--- config.mk ---
export PLATFORM = ihp-sg13g2
export DESIGN_NAME = bcd_counter_n
export DESIGN_NICKNAME = d
export VERILOG_FILES = /design/src/rtl/bcd_pkg.sv /design/src/rtl/bcd_digit.sv /design/src/rtl/bcd_counter_n.sv
export SDC_FILE = /design/constraint.sdc
export NUM_CORES = 1
export LEC_CHECK = 0
export ABC_AREA = 1
export BUFFER_PORTS_ARGS = -buffer_cell sg13g2_buf_2
export CAP_MARGIN = 25
export CORE_MARGIN = 18
export CORE_UTILIZATION = 55
export CTS_CLUSTER_SIZE = 4
export DETAILED_ROUTE_END_ITERATION = 6
export MAX_ROUTING_LAYER = Metal4
export PLACE_DENSITY_LB_ADDON = 0.12
export SLEW_MARGIN = 20
export SYNTH_ARGS = -nofsm -noshare
export SYNTH_HDL_FRONTEND = slang
export SYNTH_SLANG_ARGS = --single-unit
--- constraint.sdc ---
create_clock -name CLK -period 1.2 [get_ports CLK]
set_input_delay 0.06 -clock CLK [delete_from_list [all_inputs] [get_ports CLK]]
set_output_delay 0.06 -clock CLK [all_outputs]
set_load 0.05 [all_outputs]
--- src/rtl/bcd_pkg.sv ---
// bcd_pkg: shared BCD digit limits and nibble validity check
package bcd_pkg;
  localparam logic [3:0] BCD_MAX = 4'd9;
  localparam logic [3:0] BCD_MIN = 4'd0;
  function automatic logic is_bcd(input logic [3:0] n);
    return n <= BCD_MAX;
  endfunction
endpackage

--- src/rtl/bcd_digit.sv ---
// bcd_digit: one up/down BCD digit; ports CLK, Reset_n, Tin (advance), Up, Ld, Din -> Dout, Tout (terminal carry/borrow)
module bcd_digit
  import bcd_pkg::*;
(
  input  logic       CLK,
  input  logic       Reset_n,
  input  logic       Tin,
  input  logic       Up,
  input  logic       Ld,
  input  logic [3:0] Din,
  output logic [3:0] Dout,
  output logic       Tout
);
  logic [3:0] dout_q, dout_d;
  logic       at_end;
  always_comb begin
    at_end = Up ? (dout_q == BCD_MAX) : (dout_q == BCD_MIN);
    Tout   = Tin & at_end;
    dout_d = Ld      ? Din :
             !Tin    ? dout_q :
             at_end  ? (Up ? BCD_MIN : BCD_MAX) :
             Up      ? dout_q + 4'd1 : dout_q - 4'd1;
  end
  always_ff @(posedge CLK or negedge Reset_n)
    if (!Reset_n) dout_q <= BCD_MIN;
    else          dout_q <= dout_d;
  assign Dout = dout_q;
endmodule

--- src/rtl/bcd_counter_n.sv ---
// bcd_counter_n: DIGITS-digit up/down BCD counter; ports CLK, Reset_n, En, Up, Load, D -> Q, Tc (comb terminal count), Err (rejected-load pulse)
module bcd_counter_n
  import bcd_pkg::*;
#(
  parameter int DIGITS = 4,
  parameter bit WRAP   = 1'b1
) (
  input  logic                  CLK,
  input  logic                  Reset_n,
  input  logic                  En,
  input  logic                  Up,
  input  logic                  Load,
  input  logic [4*DIGITS-1:0]   D,
  output logic [4*DIGITS-1:0]   Q,
  output logic                  Tc,
  output logic                  Err
);
  logic [DIGITS-1:0] carry;
  logic              d_ok, all_max, all_min, term, ld, tin0, err_d, err_q, last_tout_unused;
  always_comb begin
    d_ok    = 1'b1;
    all_max = 1'b1;
    all_min = 1'b1;
    for (int i = 0; i < DIGITS; i++) begin
      d_ok    = d_ok & is_bcd(D[4*i+:4]);
      all_max = all_max & (Q[4*i+:4] == BCD_MAX);
      all_min = all_min & (Q[4*i+:4] == BCD_MIN);
    end
    term  = Up ? all_max : all_min;
    Tc    = En & ~Load & term;
    ld    = Load & d_ok;
    // saturating build withholds the advance at terminal count so Q holds
    tin0  = En & ~Load & (WRAP | ~term);
    err_d = Load & ~d_ok;
  end
  assign carry[0] = tin0;
  for (genvar i = 0; i < DIGITS; i++) begin : g_dig
    if (i < DIGITS - 1) begin : g_mid
      bcd_digit u_dig (
        .CLK(CLK), .Reset_n(Reset_n), .Tin(carry[i]), .Up(Up), .Ld(ld),
        .Din(D[4*i+:4]), .Dout(Q[4*i+:4]), .Tout(carry[i+1])
      );
    end else begin : g_last
      bcd_digit u_dig (
        .CLK(CLK), .Reset_n(Reset_n), .Tin(carry[i]), .Up(Up), .Ld(ld),
        .Din(D[4*i+:4]), .Dout(Q[4*i+:4]), .Tout(last_tout_unused)
      );
    end
  end
  always_ff @(posedge CLK or negedge Reset_n)
    if (!Reset_n) err_q <= 1'b0;
    else          err_q <= err_d;
  assign Err = err_q;
endmodule

# After elaboration in Yosys (flattened, before gate mapping)
# Cells that the tools add are included.
# word_totals
regBits,17
in_bits,21
output_inout_bits,18
wordCells,69
# op_classes
n_addsub,8
order_cmp,4
n_eq_ne,4
n_mux,22
n_bitwise,18
reduce_logical,8
# ops
cell,count
2-to-1 mux 4 bit,17
adder 4 x 1 -> 4 bit (second input constant),4
bitwise AND 1 bit,16
== test 4 bit (second input constant),4
<= comparator 4 bit (second input constant),4
zero test 4 bit,4
subtractor 4 x 1 -> 4 bit (second input constant),4
nonzero test 2 bit,4
2-to-1 mux 1 bit,5
NOT 1 bit,2

# Logic depth before layout (Yosys ltp)
# Gate-level depths: netlist of the first run.
# depth
ltp_word,7
depth_mapped,11
ltp_nobuf,10

# Modules after synthesis
# Synthesis of the first run repeated with hierarchy kept, for this count alone.
# hier_totals
hier_cells,246
area_unflattened_um2,2822.9
# modules_own_cells
mod,n_inst,cells_each,area_each_um2,seq_area_each_um2
bcd_digit,4,52,616.8,196.0
bcd_counter_n,1,38,355.6,49.0

# Worst setup path before layout of the first run
# Ideal clock, no wire load.
# synth_timing
path_kind,register to register
start,register g_dig[0].g_mid.u_dig.dout_q[0]
end,register g_dig[3].g_last.u_dig.dout_q[0]
setup_time_ps,117
arrival_ps,1098
required_time_ps,1083
path_slack_ps,-16
path_stages_with_launch,9
path_buffers,1
synth_period_minus_slack_ps,1216
cell_sequence,dfrbpq_1 > nand4_1 > nand2b_1 > nand3_1 > nand2_2 > buf_4 > nor3_2 > nand2_1 > nand2_1
# synth_between
elab_chain_len,6
word_cells_on_any_way,7
classes_between,eq/ne (1); mux (1); bitwise (3); reduce/logical (2)
# synth_rtl
item,line,source
from (decl),bcd_digit.sv:14,"logic [3:0] dout_q, dout_d;"
from (signal assigned),bcd_digit.sv:26,else dout_q <= dout_d;
== test 4 bit or zero test 4 bit (tied branches),bcd_digit.sv:17,at_end = Up ? (dout_q == BCD_MAX) : (dout_q == BCD_MIN);
2-to-1 mux 1 bit (*),bcd_digit.sv:17,
bitwise AND 1 bit (*) (3 in series),bcd_digit.sv:18,Tout = Tin & at_end;
nonzero test 2 bit (no source line) (*),n/a,
to (signal assigned),bcd_digit.sv:26,
to (decl),bcd_digit.sv:14,
# Every way passes the cells marked *; elsewhere a longest branch is shown, timed or not.
# A chain may end at the register's enable or synchronous reset.

# Worst setup path in the final report of the first run
# layout_timing
start,register g_dig[0].g_mid.u_dig.dout_q[2]
end,output port Tc
# layout_between
elab_chain_len,6
word_cells_on_any_way,10
classes_between,eq/ne (1); mux (1); bitwise (7); reduce/logical (1)
# layout_rtl
item,line,source
== test 4 bit or zero test 4 bit (tied branches),"bcd_counter_n.sv:26, bcd_counter_n.sv:27",
"bitwise AND 1 bit, on equally long branches (3 in series)","bcd_counter_n.sv:26, bcd_counter_n.sv:27",
2-to-1 mux 1 bit (*),bcd_counter_n.sv:29,term = Up ? all_max : all_min;
bitwise AND 1 bit (*),bcd_counter_n.sv:30,Tc = En & ~Load & term;
to (decl),bcd_counter_n.sv:15,"output logic Tc,"
# Marks and branches as above.

==> results by group, run 1 <==
Outcome
  – Status: finished clean

Clock network
  – Clock root cell: buf_2
  – Number of buffers on the longest clock path: 2
  – Number of buffers added by the clock tree synthesis step: 5
  – CTS sink count: 17
  – Level count of the clock H-tree: 2
  – Worst-skew pair later-pin latency: 0.20 ns
  – Clock-pin transition on the worst setup and hold timing paths: 0.06 ns
  – Clock tree from TritonCTS: built

Routing
  – Total DRC errors in the routed layout: 0
  – Count of vias placed by the detailed router: 1616
  – Starting DRT DRC Count: 68
  – Count of TritonRoute iterations in the first routing pass: 4
  – WL/cell: 19.33 um
  – Vias per std cell: 5.387
  – Number of routed nets with antenna violations: 0
  – Final WL: 5800 um

Place
  – Count of buffers inserted at the top-level ports: 38
  – Routability congestion estimate: 0.5839
  – Placed cell areas: 3070 um2
  – Placed insts: 281
  – Setup slack after placement: 0.004627 ns
  – Half-perimeter wire length of the detailed placement result: 4550 um

Logic synthesis
  – FF+latch count, synth: 17
  – Mean area per synthesized cell: 11.58 um2
  – Number of warnings printed during yosys synthesis: 1
  – Primary FF master, synth: dfrbpq_1
  – Distinct cells, synth: 25
  – Post-synthesis instance area: 2616 um2
  – Seq/Total Area, Yosys: 31.83%
  – Net count of the mapped netlist: 247
  – Instance count of the mapped netlist: 226

Finish
  – Nets: 320
  – Number of cells in the finished layout apart from fillers: 300
  – Antenna diode count: 0
  – Layout fillers: 266
  – Layout cell share with drive strength beyond 1: 24.67%
  – Final instance area: 3295 um2
  – Footprint of the flip-flops and latches: 851.0 um2
  – Area occupied by multi-input gates: 1604 um2
  – Area growth syn-to-layout: 25.94%

Critical path
  – Startpoint kind of the worst setup timing path: flop
  – Max FO, Critical Path: 4
  – Cells traversed along the worst timing path: buf_1, nor3_2, and2_1, nand4_1, a21oi_2, buf_8
  – Instance count on the critical path: 6
  – CP Class: flop to output port
  – Critical path arrival: 1.09 ns
  – Highest cell delay on the worst timing path: 0.21 ns
  – Reg2reg path depth: 9
  – Slowest-stage cell, CP: dfrbpq_2
  – Gate family responsible for the most delay along the worst path: simple AND/OR/NAND/NOR gates
  – Endpoint required time on the critical path: 1.14 ns
  – Worst setup EP type: output port
  – Total buffers and inverters traversed by the critical path: 2

Power
  – Switching power: 1.239 mW
  – Leakage component of the power: 99.84 nW
  – Share of power burned in combinational logic: 52.2%
  – Net switching fraction of the power: 41.44%
  – Power per cell area: 907.2 nW/um2
  – Internal power summed over all cells: 1.750 mW
  – Sequential share of power: 40.0%
  – Clock share of power: 7.8%
  – Overall Power: 2.989 mW
  – IR drop worst, VDD: 8.262 mV

GRT
  – Number of global-route vias before repair: 1541
  – Overall global routing resource usage: 10.32%
  – Number of antenna violations at the first check in global routing: 0
  – First-pass GRT wire length: 9007 um
  – Pin count of the biggest net entering global routing: 9
  – Total gr overflow: 0

Worst hold path
  – Kind of path behind the tightest hold check: input pin to async pin

Floorplan
  – Initial standard-cell utilization of the core: 56.02%
  – Floorplan die area: 11020 um2
  – Boundary pin count: 39
  – Core ar.: 4670 um2
  – Inserted tap cell count: 0
  – Vertical extent of the die: 105.0 um
  – X dimension of the die: 105.0 um
  – Cell row count: 18

Timing
  – Minimum clock period after layout: 1.151 ns
  – Final setup violation count: 0
  – Max-Slew Margin vs Limit: 90.56%
  – RSZ-0062 raised after global routing: yes
  – Count of endpoints failing hold in the final timing report: 0
  – Final Skew: 0.006745 ns
  – Ratio of final minimum period to clock period: 95.95%
  – Hold slack: 0.02603 ns
  – Slew of the pin with the lowest slew margin: 0.2366 ns
  – Pins over their fanout limit: 0
  – Slack of the critical path: 0.04863 ns
  – Final count of pins violating max slew: 0
  – Peak Freq: 868.5 MHz

Run
  – Number of max-capacitance violations reported: 0
-- layout by cell type (no fill, tap or decap), types with 8 or more instances in the layout --
cell type  synthesis  routed
a21oi_1           16      15
buf_1              1      29
buf_2              3      46
dfrbpq_2           0      10
inv_1             27      28
nand2_1           41      41
nand2b_1          12      12
nand3_1           13      13
nor2_1            35      35
nor2b_1            8       8
o21ai_1           10      10
-- Yosys cell counts (2+ instances only) --
cell type / n / area (um2)
a21oi_1: 16 / 145.2
a22oi_1: 4 / 43.39
buf_2: 3 / 27.22
buf_4: 2 / 29.03
dfrbpq_1: 17 / 832.8
inv_1: 27 / 147.0
nand2_1: 41 / 297.6
nand2_2: 3 / 32.66
nand2b_1: 12 / 108.9
nand3_1: 13 / 117.9
nand3b_1: 4 / 50.80
nand4_1: 6 / 65.32
nor2_1: 35 / 254.0
nor2_2: 3 / 32.66
nor2b_1: 8 / 72.58
nor3_1: 5 / 45.36
o21ai_1: 10 / 90.72
xnor2_1: 7 / 101.6
xor2_1: 4 / 58.06
-- logic make-up after synthesis --
kind of cell,after synthesis,synth area share [%]
simple gates,134,43.07
buf+inv,34,8.322
compound gates,30,10.67
flops,17,31.83
xor+xnor,11,6.103
-- worst paths after layout --
| check | from | end | slack, ns |
|---|---|---|---|
| setup / recovery | g_dig[0].g_mid.u_dig.Dout[2] | Tc | 0.05 |
| hold / removal | Reset_n | g_dig[2].g_mid.u_dig.Dout[2] | 0.03 |
| setup reg to reg | g_dig[0].g_mid.u_dig.Dout[2] | g_dig[3].g_last.u_dig.Dout[1] | 0.05 |
| hold reg to reg | g_dig[3].g_last.u_dig.Dout[2] | g_dig[3].g_last.u_dig.Dout[2] | 0.31 |
| max in group asynchronous | Reset_n | g_dig[0].g_mid.u_dig.Dout[1] | 0.87 |
| min in group CLK | D[0] | g_dig[0].g_mid.u_dig.Dout[0] | 0.05 |
-- metal layers --
metal   global-route usage [%]  wire length, um  vias up
Metal5                       -                0        -
Metal4                       0              154        0
Metal3                   11.02             2432       30
Metal2                   19.69             3214      705
Metal1                       -                -      881
-- flip-flops by register name, summed over array words and instances, names as in the netlist --
name and cells:
Err 1, g_dig.g_mid.u_dig.Dout 12, g_dig.g_last.u_dig.Dout 4
-- power by group through the flow --
stage | logic, mW | registers (mW) | clock network, mW
3_5_place_dp | 1.44 | 1.19 | 0
2_1_floorplan | 0.706 | 1.52 | 0
4_1_cts | 1.46 | 1.18 | 0.236
6_report | 1.56 | 1.19 | 0.234
3_3_place_gp | 1.44 | 1.18 | 0
5_1_grt | 1.71 | 1.21 | 0.264
-- metrics by stage --
step | TNS [ns] | utilization, %
floorplan | 0 | -
global placement | 0 | 65.73
detailed placement | 0 | 65.73
CTS | 0 | 67.75
global route | -0.4656 | 70.55
finish | 0 | 70.55
-- cell type report --
class	count	area share [%]
Clock inverter	3	0.4956
Clock buffer	5	1.377
Sequential cell	17	25.83
Timing Repair Buffer	72	18.83
Inverter	28	4.791
Multi-Input combinational cell	175	48.68
-- timing repair --
item / CTS / global route
hold buffers: 0 / 0
pin swaps: 0 / 9
setup endpoints to repair: 1 / 13
setup buffers: 0 / 11
resized for setup: 5 / 17
No activity file was read; power rests on OpenSTA's default activity.
==> run 2: changes to the inputs <==
--- a/config.mk
+++ b/config.mk
@@ -8,8 +8,9 @@
 export ABC_AREA = 1
 export BUFFER_PORTS_ARGS = -buffer_cell sg13g2_buf_2
 export CAP_MARGIN = 25
+export CORE_ASPECT_RATIO = 0.75
 export CORE_MARGIN = 18
-export CORE_UTILIZATION = 55
+export CORE_UTILIZATION = 30
 export CTS_CLUSTER_SIZE = 4
 export DETAILED_ROUTE_END_ITERATION = 6
 export MAX_ROUTING_LAYER = Metal4
==> run 2 against run 1 <==
Sequential cell count is the same. Count of clock-buffer cells in the layout is the same. Design area grew 4.0%. Clock power grew 37%. Sequential power is essentially flat.
==> results by group, run 2 (synthesis gave the netlist of run 1 again) <==
GRT
  – Overall global routing resource usage: 7.536%
  – Number of global-route vias before repair: 1758
  – Total gr overflow: 0
  – Number of antenna violations at the first check in global routing: 0
  – First-pass GRT wire length: 10450 um
  – Pin count of the biggest net entering global routing: 9

Critical path
  – Worst setup EP type: output port
  – Reg2reg path depth: 7
  – CP Class: flop to output port
  – Timing endpoint of the critical path: Tc
  – Max FO, Critical Path: 4
  – Critical path launch point: g_dig[2].g_mid.u_dig.Dout[2]
  – Startpoint kind of the worst setup timing path: flop
  – Worst-case register-to-register setup slack: 0.09 ns
  – Critical path arrival: 1.08 ns
  – Endpoint of the worst-slack reg-to-reg timing path: g_dig[3].g_last.u_dig.Dout[1]
  – Launching point of the worst reg2reg path: g_dig[2].g_mid.u_dig.Dout[2]
  – Endpoint required time on the critical path: 1.14 ns

Timing
  – Pins over their fanout limit: 0
  – RSZ-0062 raised after global routing: yes
  – Max-Slew Margin vs Limit: 90.08%
  – Count of endpoints failing hold in the final timing report: 0
  – Peak Freq: 879.4 MHz
  – Slack of the critical path: 0.06287 ns
  – Ratio of final minimum period to clock period: 94.76%
  – Slew of the pin with the lowest slew margin: 0.2486 ns
  – Final count of pins violating max slew: 0
  – Final setup violation count: 0
  – Minimum clock period after layout: 1.137 ns
  – Final Skew: 0.006298 ns

Floorplan
  – Boundary pin count: 39
  – Inserted tap cell count: 0
  – Floorplan die area: 16810 um2
  – Vertical extent of the die: 116.9 um
  – X dimension of the die: 143.8 um
  – Cell row count: 21
  – Initial standard-cell utilization of the core: 30.65%
  – Core ar.: 8535 um2

Clock network
  – Level count of the clock H-tree: 2
  – Clock-pin transition on the worst setup and hold timing paths: 0.04 ns
  – Clock tree from TritonCTS: built
  – Clock root cell: buf_4
  – Number of buffers added by the clock tree synthesis step: 5
  – Number of buffers on the longest clock path: 2
  – CTS sink count: 17
  – Worst-skew pair later-pin latency: 0.19 ns

Finish
  – Final cell utilization of the core: 40.16%
  – Antenna diode count: 0
  – Largest register FFs: 12
  – Most frequent standard cell in the layout excluding fill and tap cells: buf_2
  – Number of cells in the finished layout apart from fillers: 305
  – Area growth syn-to-layout: 31.00%
  – Nets: 325
  – Layout cell share with drive strength beyond 1: 28.52%
  – Commonest non-fill, non-tap cells in the layout: buf_2 (42), nand2_1 (40), nor2_1 (32), buf_1 (30), inv_1 (26)
  – Layout fillers: 603
  – Final instance area: 3427 um2

Power
  – IR drop worst, VDD: 8.719 mV
  – Overall Power: 3.093 mW
  – Leakage component of the power: 326.0 nW
  – Power per cell area: 902.4 nW/um2

Routing
  – WL/cell: 21.43 um
  – Number of routed nets with antenna violations: 0
  – Count of vias placed by the detailed router: 1633
  – Total DRC errors in the routed layout: 0
  – Final WL: 6536 um
  – Starting DRT DRC Count: 95
  – Vias per std cell: 5.354
  – Routed Metal2 length: 3141 um
  – Routed wire length on Metal4: 55 um
  – Count of TritonRoute iterations in the first routing pass: 4
  – Sum of Metal3 wire segment lengths after detailed routing: 3338 um

Place
  – Setup slack after placement: -0.01415 ns
  – Placed insts: 287
  – Routability congestion estimate: 0.5998
  – Placed cell areas: 3159 um2
  – Half-perimeter wire length of the detailed placement result: 5232 um
  – Count of buffers inserted at the top-level ports: 38

Run
  – Number of max-capacitance violations reported: 0

Outcome
  – Status: finished clean

Worst hold path
  – Kind of path behind the tightest hold check: input pin to async pin
[run 2: cell count changes in the layout (fill, tap and decap cells not counted), sizes merged]
cell	before	now
buf	77	82
[run 2: power breakdown]
part / switching, mW / internal (mW) / total, mW
logic: 0.943 / 0.607 / 1.55
clock network: 0.158 / 0.161 / 0.320
registers: 0.147 / 1.08 / 1.22
[run 2: layer usage]
layer | vias up | global-route usage, % | part of all wire (%)
Metal5 | - | - | 0
Metal4 | 0 | 0 | 0.84
Metal3 | 15 | 10.51 | 51
Metal2 | 721 | 11.36 | 48
Metal1 | 897 | - | -
[run 2: how the worst min path moves through the flow]
stage | endpoint | startpoint | slack [ns]
after global routing | g_dig[2].g_mid.u_dig.Dout[0] | Reset_n | 0.04
final | g_dig[2].g_mid.u_dig.Dout[0] | Reset_n | 0.04
after detailed placement | g_dig[2].g_mid.u_dig.Dout[0] | Reset_n | 0.25
after floorplan | Err | Reset_n | 0.16
after global placement | g_dig[2].g_mid.u_dig.Dout[0] | Reset_n | 0.25
after CTS | g_dig[2].g_mid.u_dig.Dout[0] | Reset_n | 0.05
[run 2: stage by stage]
stage	hold slack [ns]	setup TNS (ns)
after floorplan	0.1570	0
after global placement	0.2456	-0.009788
after detailed placement	0.2470	-0.01415
after CTS	0.04535	0
after global routing	0.03804	-0.09859
final	0.04482	0
[run 2: repair_timing]
action	CTS	global route
setup buffers	0	11
hold buffers	0	0
resized for setup	4	25
pin swaps	0	12
endpoints found under the setup margin	5	11
[run 2: worst max-delay path, cell delays in order, from the launching register on]
cell      delay [ns]
dfrbpq_2        0.20
inv_1           0.06
nand4_1         0.15
buf_1           0.11
nor2_2          0.05
nand3b_1        0.10
a21oi_2         0.10
buf_8           0.11
[run 2: layout make-up]
cell class,instances,area [um2],area share [%]
clock buffer,5,72.58,2.118
clock inverter,3,16.33,0.4764
inverter,28,161.5,4.712
multi-input combinational,175,1611,47.01
sequential,17,858.2,25.04
timing repair buffer,77,707.6,20.65
